## config.mk

```make
export PLATFORM = asap7
export DESIGN_NAME = control_unit
export DESIGN_NICKNAME = d
export VERILOG_FILES = /design/src/rtl/control_unit_pkg.sv /design/src/rtl/control_unit_decoder.sv /design/src/rtl/control_unit.sv
export SDC_FILE = /design/constraint.sdc
export NUM_CORES = 1
export LEC_CHECK = 0
export BUFFER_PORTS_ARGS = -buffer_cell BUFx2_ASAP7_75t_R
export CORE_ASPECT_RATIO = 1.5
export CORE_MARGIN = 1
export CORE_UTILIZATION = 48
export CORNER = BC
export CTS_BUF_LIST = BUFx8_ASAP7_75t_R BUFx16f_ASAP7_75t_R
export CTS_CLUSTER_SIZE = 10
export DETAILED_ROUTE_END_ITERATION = 8
export PLACE_DENSITY_LB_ADDON = 0.1
export SYNTH_ARGS = -nofsm -noshare
export SYNTH_HDL_FRONTEND = slang
export SYNTH_SLANG_ARGS = --single-unit
```

## constraint.sdc

```tcl
# times in ps, capacitances in fF
create_clock -name clock -period 560 [get_ports clock]
set_input_delay 84 -clock clock [delete_from_list [all_inputs] [get_ports clock]]
set_output_delay 84 -clock clock [all_outputs]
set_load 2 [all_outputs]
```

## src/rtl/control_unit_pkg.sv

```systemverilog
// Shared types for the multi-cycle control unit:
// opcodes, FSM states and PC / writeback mux encodings.
package control_unit_pkg;

  typedef enum logic [6:0] {
    OP_LOAD   = 7'b0000011,
    OP_STORE  = 7'b0100011,
    OP_BRANCH = 7'b1100011,
    OP_IMM    = 7'b0010011,
    OP_REG    = 7'b0110011,
    OP_JAL    = 7'b1101111,
    OP_JALR   = 7'b1100111,
    OP_LUI    = 7'b0110111,
    OP_AUIPC  = 7'b0010111,
    OP_FENCE  = 7'b0001111,
    OP_SYSTEM = 7'b1110011
  } opcode_t;

  typedef enum logic [2:0] {
    S_FETCH,
    S_DECODE,
    S_EXECUTE,
    S_MEMORY,
    S_WRITEBACK,
    S_HALT
  } state_t;

  localparam logic [1:0] PC_PLUS4 = 2'd0;
  localparam logic [1:0] PC_IMM   = 2'd1;
  localparam logic [1:0] PC_ALU   = 2'd2;

  localparam logic [1:0] WB_ALU = 2'd0;
  localparam logic [1:0] WB_MEM = 2'd1;
  localparam logic [1:0] WB_PC4 = 2'd2;
  localparam logic [1:0] WB_IMM = 2'd3;

endpackage

```

## src/rtl/control_unit_decoder.sv

```systemverilog
// Combinational opcode classifier.
// In: opcode. Out: legal, system, uses_immediate, needs_memory, writes_register.
module instruction_decoder
  import control_unit_pkg::*;
(
  input  logic [6:0] opcode,
  output logic       legal,
  output logic       system,
  output logic       uses_immediate,
  output logic       needs_memory,
  output logic       writes_register
);

  always_comb begin
    legal           = 1'b1;
    system          = 1'b0;
    uses_immediate  = 1'b1;
    needs_memory    = 1'b0;
    writes_register = 1'b0;
    case (opcode)
      OP_LOAD: begin
        needs_memory    = 1'b1;
        writes_register = 1'b1;
      end
      OP_STORE:  needs_memory = 1'b1;
      OP_BRANCH: uses_immediate = 1'b0;
      OP_REG: begin
        uses_immediate  = 1'b0;
        writes_register = 1'b1;
      end
      OP_IMM, OP_JAL, OP_JALR,
      OP_LUI, OP_AUIPC: writes_register = 1'b1;
      OP_FENCE:  ;
      OP_SYSTEM: system = 1'b1;
      default: begin
        legal          = 1'b0;
        uses_immediate = 1'b0;
      end
    endcase
  end

endmodule

```

## src/rtl/control_unit.sv

```systemverilog
// Multi-cycle RV32I control FSM with retire counter.
// In: clock, reset, opcode, branch_taken, memory_ready. Out: datapath strobes,
// mux selects, halted, illegal_instruction, retired_count.
module control_unit
  import control_unit_pkg::*;
(
  input  logic        clock,
  input  logic        reset,
  input  logic [6:0]  opcode,
  input  logic        branch_taken,
  input  logic        memory_ready,
  output logic        memory_request,
  output logic        memory_write,
  output logic        memory_address_select,
  output logic        instruction_register_enable,
  output logic        alu_source_a,
  output logic        alu_source_b,
  output logic        pc_write,
  output logic [1:0]  pc_source,
  output logic        register_write,
  output logic [1:0]  writeback_select,
  output logic        halted,
  output logic        illegal_instruction,
  output logic [31:0] retired_count
);

  state_t state;

  logic legal, system, uses_immediate;
  logic needs_memory, writes_register;

  instruction_decoder u_decoder (
    .opcode          (opcode),
    .legal           (legal),
    .system          (system),
    .uses_immediate  (uses_immediate),
    .needs_memory    (needs_memory),
    .writes_register (writes_register)
  );

  logic is_load, is_store, is_branch, is_fence;
  logic is_jal, is_jalr, is_lui, is_auipc;

  assign is_load   = opcode == OP_LOAD;
  assign is_store  = opcode == OP_STORE;
  assign is_branch = opcode == OP_BRANCH;
  assign is_fence  = opcode == OP_FENCE;
  assign is_jal    = opcode == OP_JAL;
  assign is_jalr   = opcode == OP_JALR;
  assign is_lui    = opcode == OP_LUI;
  assign is_auipc  = opcode == OP_AUIPC;

  assign halted = (state == S_HALT) && !reset;

  // Strobes decode from state so an async reset drops them at once.
  // The two handshake-completion strobes are qualified by memory_ready
  // so each fetch latches once and a store retires in exactly one cycle.
  always_comb begin
    memory_request              = 1'b0;
    memory_write                = 1'b0;
    memory_address_select       = 1'b0;
    instruction_register_enable = 1'b0;
    alu_source_a                = 1'b0;
    alu_source_b                = 1'b0;
    pc_write                    = 1'b0;
    pc_source                   = PC_PLUS4;
    register_write              = 1'b0;
    writeback_select            = WB_ALU;
    if (!reset) begin
      unique case (state)
        S_FETCH: begin
          memory_request              = 1'b1;
          instruction_register_enable = memory_ready;
        end
        S_EXECUTE: begin
          alu_source_a = is_auipc | is_jal | is_branch;
          alu_source_b = uses_immediate;
          if (is_branch) begin
            pc_write  = 1'b1;
            pc_source = branch_taken ? PC_IMM : PC_PLUS4;
          end
          if (is_fence) pc_write = 1'b1;
        end
        S_MEMORY: begin
          memory_request        = 1'b1;
          memory_address_select = 1'b1;
          memory_write          = is_store;
          pc_write              = is_store & memory_ready;
        end
        S_WRITEBACK: begin
          register_write = 1'b1;
          pc_write       = 1'b1;
          if (is_load)
            writeback_select = WB_MEM;
          else if (is_jal | is_jalr)
            writeback_select = WB_PC4;
          else if (is_lui)
            writeback_select = WB_IMM;
          if (is_jal)
            pc_source = PC_IMM;
          else if (is_jalr)
            pc_source = PC_ALU;
        end
        default: ;
      endcase
    end
  end

  always_ff @(posedge clock or posedge reset) begin
    if (reset) begin
      state               <= S_FETCH;
      illegal_instruction <= 1'b0;
      retired_count       <= '0;
    end else begin
      if (pc_write)
        retired_count <= retired_count + 32'd1;
      unique case (state)
        S_FETCH:
          if (memory_ready) state <= S_DECODE;
        S_DECODE:
          if (!legal) begin
            state               <= S_HALT;
            illegal_instruction <= 1'b1;
          end else if (system)
            state <= S_HALT;
          else
            state <= S_EXECUTE;
        S_EXECUTE:
          if (needs_memory)
            state <= S_MEMORY;
          else if (writes_register)
            state <= S_WRITEBACK;
          else
            state <= S_FETCH;
        S_MEMORY:
          if (memory_ready)
            state <= is_store ? S_FETCH : S_WRITEBACK;
        S_WRITEBACK: state <= S_FETCH;
        S_HALT:      state <= S_HALT;
        default:     state <= S_FETCH;
      endcase
    end
  end

endmodule

```

==> results of run 1 <==
metal layers:
layer	up-vias	routed length, um	global-route usage
M7	-	0	0
M6	0	0	0
M5	0	19	0.0240
M4	29	47	0.0251
M3	134	419	0.183
M2	1476	227	0.136
M1	1014	-	-
cell families (layout without fill, tap and decap cells):
family | after synthesis | in the layout | synth area share
buf+inv | 68 | 116 | 0.105
other cells | 1 | 36 | 0.00115
flops | 36 | 36 | 0.358
simple gates | 86 | 86 | 0.227
xor+xnor | 32 | 32 | 0.146
compound gates | 55 | 55 | 0.164
cells in the final DEF (no fill, tap or decap), types with 2 or more instances in the layout:
cell,instances
DFFASRHQNx1_ASAP7_75t_R,36
OR4x1_ASAP7_75t_R,9
TIEHIx1_ASAP7_75t_R,36
XNOR2x1_ASAP7_75t_R,30
NOR2x2_ASAP7_75t_R,2
OA21x2_ASAP7_75t_R,12
BUFx8_ASAP7_75t_R,5
INVx2_ASAP7_75t_R,3
OR4x2_ASAP7_75t_R,2
OR5x1_ASAP7_75t_R,3
NOR2x1_ASAP7_75t_R,15
OR2x2_ASAP7_75t_R,2
BUFx2_ASAP7_75t_R,56
AND4x1_ASAP7_75t_R,10
AND2x2_ASAP7_75t_R,9
XNOR2x2_ASAP7_75t_R,2
AO21x1_ASAP7_75t_R,8
OR3x4_ASAP7_75t_R,2
AO221x1_ASAP7_75t_R,2
NAND2x1_ASAP7_75t_R,5
OR3x1_ASAP7_75t_R,8
OR2x4_ASAP7_75t_R,2
AND3x1_ASAP7_75t_R,12
OAI21x1_ASAP7_75t_R,2
INVx1_ASAP7_75t_R,51
NOR3x1_ASAP7_75t_R,2
OA211x2_ASAP7_75t_R,25
cells in the mapped netlist, drive strengths merged:
| library cell | number |
|---|---|
| DFFASRHQN | 36 |
| XNOR2 | 32 |
| AOI221 | 1 |
| AND5 | 2 |
| OAI21 | 2 |
| AO221 | 2 |
| TIEHI | 1 |
| NOR2 | 17 |
| INV | 52 |
| OR5 | 3 |
| AND3 | 12 |
| OA211 | 25 |
| AOI21 | 1 |
| NOR3 | 2 |
| AND2 | 10 |
| AO22 | 1 |
| AND4 | 10 |
| OR2 | 4 |
| AO21 | 9 |
| OR3 | 10 |
| OR4 | 11 |
| BUF | 16 |
| AO32 | 1 |
| OA21 | 12 |
| OA31 | 1 |
| NAND2 | 5 |
sequential cells by signal, indices dropped and copies added (netlist names):
name and flops:
retired_count 32, state 3, illegal_instruction 1
power by group through the flow:
stage / clock [uW] / sequential [uW] / combinational [uW]
2_1_floorplan: 0 / 206 / 259
4_1_cts: 75.6 / 221 / 296
3_3_place_gp: 0 / 223 / 294
3_5_place_dp: 0 / 224 / 295
6_report: 74.1 / 221 / 294
5_1_grt: 77.6 / 225 / 309
final cells by class:
cell class	count	area (um2)	area share
tie cells	36	1.57	0.0346
clock inverters	2	0.102	0.00224
well taps	80	2.33	0.0513
clock buffers	5	0.875	0.0192
multi-input cells	173	20.5	0.450
inverters	52	2.30	0.0507
flip-flops and latches	36	13.6	0.300
repair buffers	57	4.17	0.0917
per-stage QoR:
stage / hold WS [ps] / cell area, um2 / instances / power (uW)
floorplan: 35.8 / 39.7 / 313 / 465
global placement: 37.3 / 44.5 / 434 / 517
detailed placement: 38.4 / 44.5 / 434 / 519
CTS: 38.7 / 45.5 / 441 / 593
global route: 40.1 / 45.5 / 441 / 612
finish: 38.4 / 45.5 / 441 / 589
worst max path at each step:
stage / end / slack, ps / from / cells past startpoint
floorplan: pc_write / 222 / reset / 4
global placement: pc_write / 196 / reset / 7
detailed placement: pc_write / 195 / reset / 7
CTS: pc_write / 194 / reset / 7
global route: pc_write / 189 / reset / 7
finish: pc_write / 197 / reset / 7
==> results.cfg, run 1 <==
[clock_network]
hold_buffers = 0
number_of_levels_in_the_clock_h_tree = 2
cts_buffer_depth = 2
post_cts_resize_count = 0
cts_setup_buffers = 0
tritoncts = done
path_clk_slew_ps = 12
clkSinkCount = 36
cts_made_buffers = 5
clk-insertion-delay-late_ps = 36
root_buffer = BUFx8_ASAP7_75t_R

[power]
ir_drop_uv = 2730
internal_power_uw = 353
leakage_uw = 0.0280
power-per-cell-area_nw_per_um2 = 13000
clock_power_share = 0.126
sequentialPowerShare = 0.375
netSwitchingPower_uw = 236
share_comb_of_total_power = 0.499
power.switching_fraction = 0.401

[sta]
relSlewSlack = 0.720
setup_viol_count_final = 0
rsz_0062_raised_after_global_routing = no
max_slew.worst_pin.slew_ps = 89.5
setup-tns-final_ps = 0
timing_max_transition_violations_final = 0
final_critical_path_setup_slack_ps = 197
min_period_over_period = 0.648
timing.fmax_mhz = 2760
period_minus_slack_ps = 363
number_of_hold_slack_violations_in_the_final_timing_report = 0
skew_ps = 2.52

[detailed_routing]
drc = 0
dr.first_iter.drc_count = 74
drt_wl_total_um = 715
drt-pass1-iter-count = 4
ant_nets = 0
via_per_inst = 6.02
routed_wire_length_per_instance_um = 1.62
vias = 2653

[global_route]
number_of_global_route_vias_before_repair = 2658
grt_util_all_layers = 0.0763
overflow = 0
grt_first_pass_wirelength_mm = 1.20
grt_max_degree = 41

[critical_path]
r2r_setup_slack_ps = 314
critical-path-top-cell-by-count = BUFx2_ASAP7_75t_R
crit_path_category = primary input to primary output
rr_startpoint = state[1]
cell_by_cell_listing_of_the_critical_path = BUFx2 > INVx1 > BUFx3 > AND4x1 > OA211x2 > OR2x2 > BUFx2
timing.critical_path.required_ps = 476
timing.reg2reg.worst_path_depth = 5
cp_max_delay_cell = OA211x2_ASAP7_75t_R
critPathCaptureType = primary output
worst-endpoint-arrival_ps = 279
timing.critical_path.max_delay_family = buffers and inverters
cpPeakStageDelay_ps = 51
crit_path_max_fanout = 40
rr_endpoint = retired_count[26]
timing.critical_path.buf_inv = 4
critPathLaunchType = primary input

[logic_synthesis]
synthDistinctLibCells = 38
syn-cell-area_um2 = 38.2
ys_seq_elements = 36
syn_area_per_cell_um2 = 0.137
syn-instance-count = 278
ys.warnings.count = 1
synth.largest_area_cell = DFFASRHQNx1_ASAP7_75t_R
synth_largest_type_area_fraction = 0.358
synth_sequential_area_ratio = 0.358
synthTopCellsByArea = DFFASRHQNx1_ASAP7_75t_R (36%), XNOR2x1_ASAP7_75t_R (14%), OA211x2_ASAP7_75t_R (7.6%), INVx1_ASAP7_75t_R (5.7%), NOR2x1_ASAP7_75t_R (3.4%)

[placed_design]
number_of_i_o_port_buffers = 56
gp_routability_congestion = 0.589
detailed_place_hpwl_um = 548
pre_cts_slack_ps = 195

[min_path]
hold_path_end = illegal_instruction
hold_path_class = register to register
holdPathStages = 1
timing.hold.worst.start = illegal_instruction

[final_layout]
fillCellCount = 474
post_layout_utilization_of_the_core = 0.582
syn2layout_area_growth_pct = 19.1
antennaDiodeCount = 0
layout-drive-gt1-share = 0.352
final_nets = 372

[floorplanning]
dieArea_um2 = 120
die_y_um = 12.9
die_width_um = 9.28
initial_utilization = 0.488
number_of_placement_rows = 40
top_level_ports = 57
design.core.area_um2 = 78.1

[run]
max_cap_violations = 0

[status]
run_status = finished, final reports clean
Power figures use the tool's default switching activity.
==> run 2, diff against run 1 <==
==> constraint.sdc (replaced) <==
# times in ps, capacitances in fF
create_clock -name clock -period 340 [get_ports clock]
set_input_delay 51 -clock clock [delete_from_list [all_inputs] [get_ports clock]]
set_output_delay 51 -clock clock [all_outputs]
set_load 2 [all_outputs]
==> results.cfg, run 2 (synthesis gave the netlist of run 1 again) <==
[critical_path]
cpPeakStageDelay_ps = 62
worst-endpoint-arrival_ps = 229
timing.critical_path.max_delay_family = flip-flops
cell_by_cell_listing_of_the_critical_path = INVx1 > AND4x1 > OA211x2 > OR2x2 > BUFx2
crit_path_max_fanout = 13
crit_path_category = register to primary output
timing.critical_path.buf_inv = 2
critPathLaunchType = register
timing.critical_path.required_ps = 289
cp_max_delay_cell = DFFASRHQNx1_ASAP7_75t_R
critPathCaptureType = primary output

[sta]
period_minus_slack_ps = 280
max_slew.worst_pin.slew_ps = 90.2
holdWs_ps = 38.4
min_period_over_period = 0.823
rsz_0062_raised_after_global_routing = no
timing_max_transition_violations_final = 0
setup-tns-final_ps = 0
skew_ps = 1.81
number_of_hold_slack_violations_in_the_final_timing_report = 0
relSlewSlack = 0.718
setup_viol_count_final = 0
timing.fmax_mhz = 3570

[final_layout]
postLayoutCellArea_um2 = 45.8
reg.largest.list = retired_count: 32 flops, state: 3 flops, illegal_instruction: 1 flops
largest_reg_flops = 32
layout.area.seq_um2 = 13.6
fillCellCount = 474
multi_input_gate_area_um2 = 20.5
final_nets = 374
antennaDiodeCount = 0
layout-drive-gt1-share = 0.354
most_flops_register = retired_count
post_layout_utilization_of_the_core = 0.586
syn2layout_area_growth_pct = 20.0
most-common-layout-cells = BUFx2_ASAP7_75t_R (56), INVx1_ASAP7_75t_R (52), DFFASRHQNx1_ASAP7_75t_R (36), TIEHIx1_ASAP7_75t_R (36), XNOR2x1_ASAP7_75t_R (30)
leading_cell_type_in_the_layout_fill_and_taps_excluded = BUFx2_ASAP7_75t_R

[clock_network]
cts_buffer_depth = 2
clk-insertion-delay-late_ps = 36
hold_buffers = 0
cts_setup_buffers = 0
post_cts_resize_count = 0
tritoncts = done
root_buffer = BUFx8_ASAP7_75t_R
number_of_levels_in_the_clock_h_tree = 2
clkSinkCount = 36
cts_made_buffers = 5
path_clk_slew_ps = 11

[detailed_routing]
ant_nets = 0
routed-wl-m3_um = 392
routed_wire_length_per_instance_um = 1.59
drt-pass1-iter-count = 3
drt_wl_total_um = 707
wl_m4_um = 55
vias = 2666
via_per_inst = 6.00
drc = 0
detail_route.wirelength.m2_um = 231
dr.first_iter.drc_count = 70

[global_route]
grt_max_degree = 37
number_of_global_route_vias_before_repair = 2557
grt_util_all_layers = 0.0774
grt_first_pass_wirelength_mm = 1.19
overflow = 0

[placed_design]
post_dp_cell_area_um2 = 44.7
number_of_i_o_port_buffers = 56
detailed_place_hpwl_um = 547
gp_routability_congestion = 0.549

[floorplanning]
dieArea_um2 = 120
number_of_placement_rows = 40
top_level_ports = 57
die_width_um = 9.28
initial_utilization = 0.488
die_y_um = 12.9
design.core.area_um2 = 78.1

[min_path]
hold_path_class = register to register

[power]
leakage_uw = 0.0284
ir_drop_uv = 4570
power-per-cell-area_nw_per_um2 = 21400

[status]
run_status = finished, final reports clean

[run]
max_cap_violations = 0
==> run 2: changes by cell type in the layout (fill, tap and decap cells not counted), sizes merged <==
cell  delta
BUF      +3
==> run 2: final cells by class <==
| cell class | count | share of cell area |
|---|---|---|
| Multi-Input combinational cell | 173 | 0.447 |
| Sequential cell | 36 | 0.298 |
| Timing Repair Buffer | 59 | 0.0948 |
| Tap cell | 80 | 0.0509 |
| Inverter | 52 | 0.0503 |
| Tie cell | 36 | 0.0344 |
| Clock buffer | 6 | 0.0229 |
| Clock inverter | 2 | 0.00191 |
==> run 2: routing by layer <==
metal / global-route usage / vias to the layer above / part of all wire
M5: 0.0315 / 0 / 0.040
M7: 0 / - / 0
M4: 0.0264 / 34 / 0.078
M6: 0 / 0 / 0
M3: 0.173 / 142 / 0.55
M1: - / 1021 / -
M2: 0.146 / 1469 / 0.33
==> run 2: where the power goes <==
part	leakage, uW	switching, uW	internal [uW]	total, uW
Combinational	0.0229	226	258	485
Clock	0.000946	54.2	80.9	135
Sequential	0.00454	106	256	362
Total	0.0284	386	596	982
==> run 2: per-stage QoR <==
step           total power, uW  worst slack, ps  instances
5_1_grt                   1020             49.8        444
3_3_place_gp               851             91.6        436
3_5_place_dp               854             88.5        436
4_1_cts                    989             58.1        444
2_1_floorplan              766             68.2        313
6_report                   982             60.1        444
==> run 2: final timing paths <==
| check | startpoint | endpoint | slack (ps) | depth (start not counted) |
|---|---|---|---|---|
| max | state[1] | pc_write | 60 | 5 |
| min in group asynchronous | reset | state[0] | 48 | 3 |
| max reg2reg | state[1] | retired_count[3] | 94 | 6 |
| max in group asynchronous | reset | retired_count[11] | 261 | 3 |
| min | illegal_instruction | illegal_instruction | 38 | 1 |
| min reg2reg | illegal_instruction | illegal_instruction | 38 | 1 |
==> run 3, diff against run 2 <==
==> constraint.sdc (replaced) <==
# times in ps, capacitances in fF
create_clock -name clock -period 290 [get_ports clock]
set_input_delay 43.5 -clock clock [delete_from_list [all_inputs] [get_ports clock]]
set_output_delay 43.5 -clock clock [all_outputs]
set_load 2 [all_outputs]
==> results.cfg, run 3 (synthesis gave the netlist of run 1 again) <==
[critical_path]
timing.critical_path.max_delay_family = flip-flops
crit_path_category = register to primary output
crit_path_max_fanout = 25
timing.critical_path.buf_inv = 1
cpPeakStageDelay_ps = 67
worst-endpoint-arrival_ps = 233
cp_max_delay_cell = DFFASRHQNx1_ASAP7_75t_R
critPathLaunchType = register
timing.reg2reg.worst_path_depth = 5
rr_startpoint = state[0]
crit_cells = 4
critPathCaptureType = primary output
crit_path_start = state[0]
rr_endpoint = retired_count[3]
timing.critical_path.required_ps = 247
endpoint = pc_write
r2r_setup_slack_ps = 52
cell_by_cell_listing_of_the_critical_path = AND4x1 > OA211x2 > OR2x2 > BUFx2

[final_layout]
most_flops_register = retired_count
most-common-layout-cells = BUFx2_ASAP7_75t_R (56), INVx1_ASAP7_75t_R (52), DFFASRHQNx1_ASAP7_75t_R (36), TIEHIx1_ASAP7_75t_R (36), XNOR2x1_ASAP7_75t_R (30)
syn2layout_area_growth_pct = 20.5
antennaDiodeCount = 0
reg.largest.list = retired_count: 32 flops, state: 3 flops, illegal_instruction: 1 flops
final_nets = 376
postLayoutCellArea_um2 = 46.0
fillCellCount = 462
leading_cell_type_in_the_layout_fill_and_taps_excluded = BUFx2_ASAP7_75t_R
fin_cells = 446
largest_reg_flops = 32
layout-drive-gt1-share = 0.358

[clock_network]
cts_buffer_depth = 2
cts_made_buffers = 5
clk-insertion-delay-late_ps = 36
tritoncts = done
post_cts_resize_count = 0
clkSinkCount = 36
number_of_levels_in_the_clock_h_tree = 2
path_clk_slew_ps = 11
root_buffer = BUFx8_ASAP7_75t_R
cts_setup_buffers = 0
hold_buffers = 0

[sta]
final_critical_path_setup_slack_ps = 13.6
max_slew.worst_pin.slew_ps = 67.7
relSlewSlack = 0.788
timing_max_transition_violations_final = 0
number_of_hold_slack_violations_in_the_final_timing_report = 0
timing.fmax_mhz = 3620
setup_viol_count_final = 0
rsz_0062_raised_after_global_routing = no
min_period_over_period = 0.953
period_minus_slack_ps = 276
skew_ps = 1.60
setup-tns-final_ps = 0

[floorplanning]
die_y_um = 12.9
number_of_placement_rows = 40
top_level_ports = 57
design.core.area_um2 = 78.1
die_width_um = 9.28
initial_utilization = 0.488
dieArea_um2 = 120

[power]
power-per-cell-area_nw_per_um2 = 25100
fin_total_pwr_uw = 1160
leakage_uw = 0.0286
ir_drop_uv = 5620

[min_path]
hold_path_class = primary input to asynchronous set/reset pin

[detailed_routing]
dr.first_iter.drc_count = 75
drc = 0
vias = 2719
ant_nets = 0
routed_wire_length_per_instance_um = 1.59
drt-pass1-iter-count = 4
drt_wl_total_um = 707
via_per_inst = 6.10

[placed_design]
gp_routability_congestion = 0.559
pre_cts_slack_ps = 45.4
number_of_i_o_port_buffers = 56
dpl.cell_count = 438
detailed_place_hpwl_um = 557
post_dp_cell_area_um2 = 44.8

[global_route]
grt_util_all_layers = 0.0770
overflow = 0
grt_first_pass_wirelength_mm = 1.20
number_of_global_route_vias_before_repair = 2657
grt_max_degree = 26

[status]
run_status = finished, final reports clean

[run]
max_cap_violations = 0
[run 3: routing by layer]
layer | routed length (um) | global-route usage | up-vias
M7 | 0 | 0 | -
M1 | - | - | 1032
M4 | 56 | 0.0251 | 33
M6 | 0 | 0 | 0
M3 | 392 | 0.173 | 139
M2 | 229 | 0.146 | 1513
M5 | 28 | 0.0308 | 2
[run 3: how the worst min path moves through the flow]
stage,startpoint,to,slack [ps]
after floorplan,illegal_instruction,illegal_instruction,36
after global placement,illegal_instruction,illegal_instruction,37
after detailed placement,illegal_instruction,illegal_instruction,38
after CTS,reset,retired_count[29],28
after global routing,reset,retired_count[29],30
final,reset,retired_count[29],29
[run 3: tightest hold or removal path: cells and delay by family]
| kind | cells | cell delay [ps] |
|---|---|---|
| buffers and inverters | 3 | 42 |
[run 3: power by group]
group	total, uW	internal, uW	switching (uW)
clock network	158	94.9	63.4
registers	420	300	120
logic	578	306	271
[run 3: layout make-up]
type / instances / area (um2) / area share
clock buffers: 6 / 1.05 / 0.0228
clock inverters: 2 / 0.0875 / 0.00190
inverters: 52 / 2.30 / 0.0501
multi-input cells: 173 / 20.5 / 0.445
flip-flops and latches: 36 / 13.6 / 0.297
well taps: 80 / 2.33 / 0.0507
tie cells: 36 / 1.57 / 0.0342
repair buffers: 61 / 4.52 / 0.0983
[run 3: per-stage QoR]
| step | utilization | hold WS [ps] |
|---|---|---|
| 2_1_floorplan | - | 35.8 |
| 3_3_place_gp | 0.574 | 37.2 |
| 3_5_place_dp | 0.574 | 37.8 |
| 4_1_cts | 0.588 | 27.7 |
| 5_1_grt | 0.588 | 29.8 |
| 6_report | 0.588 | 29.0 |
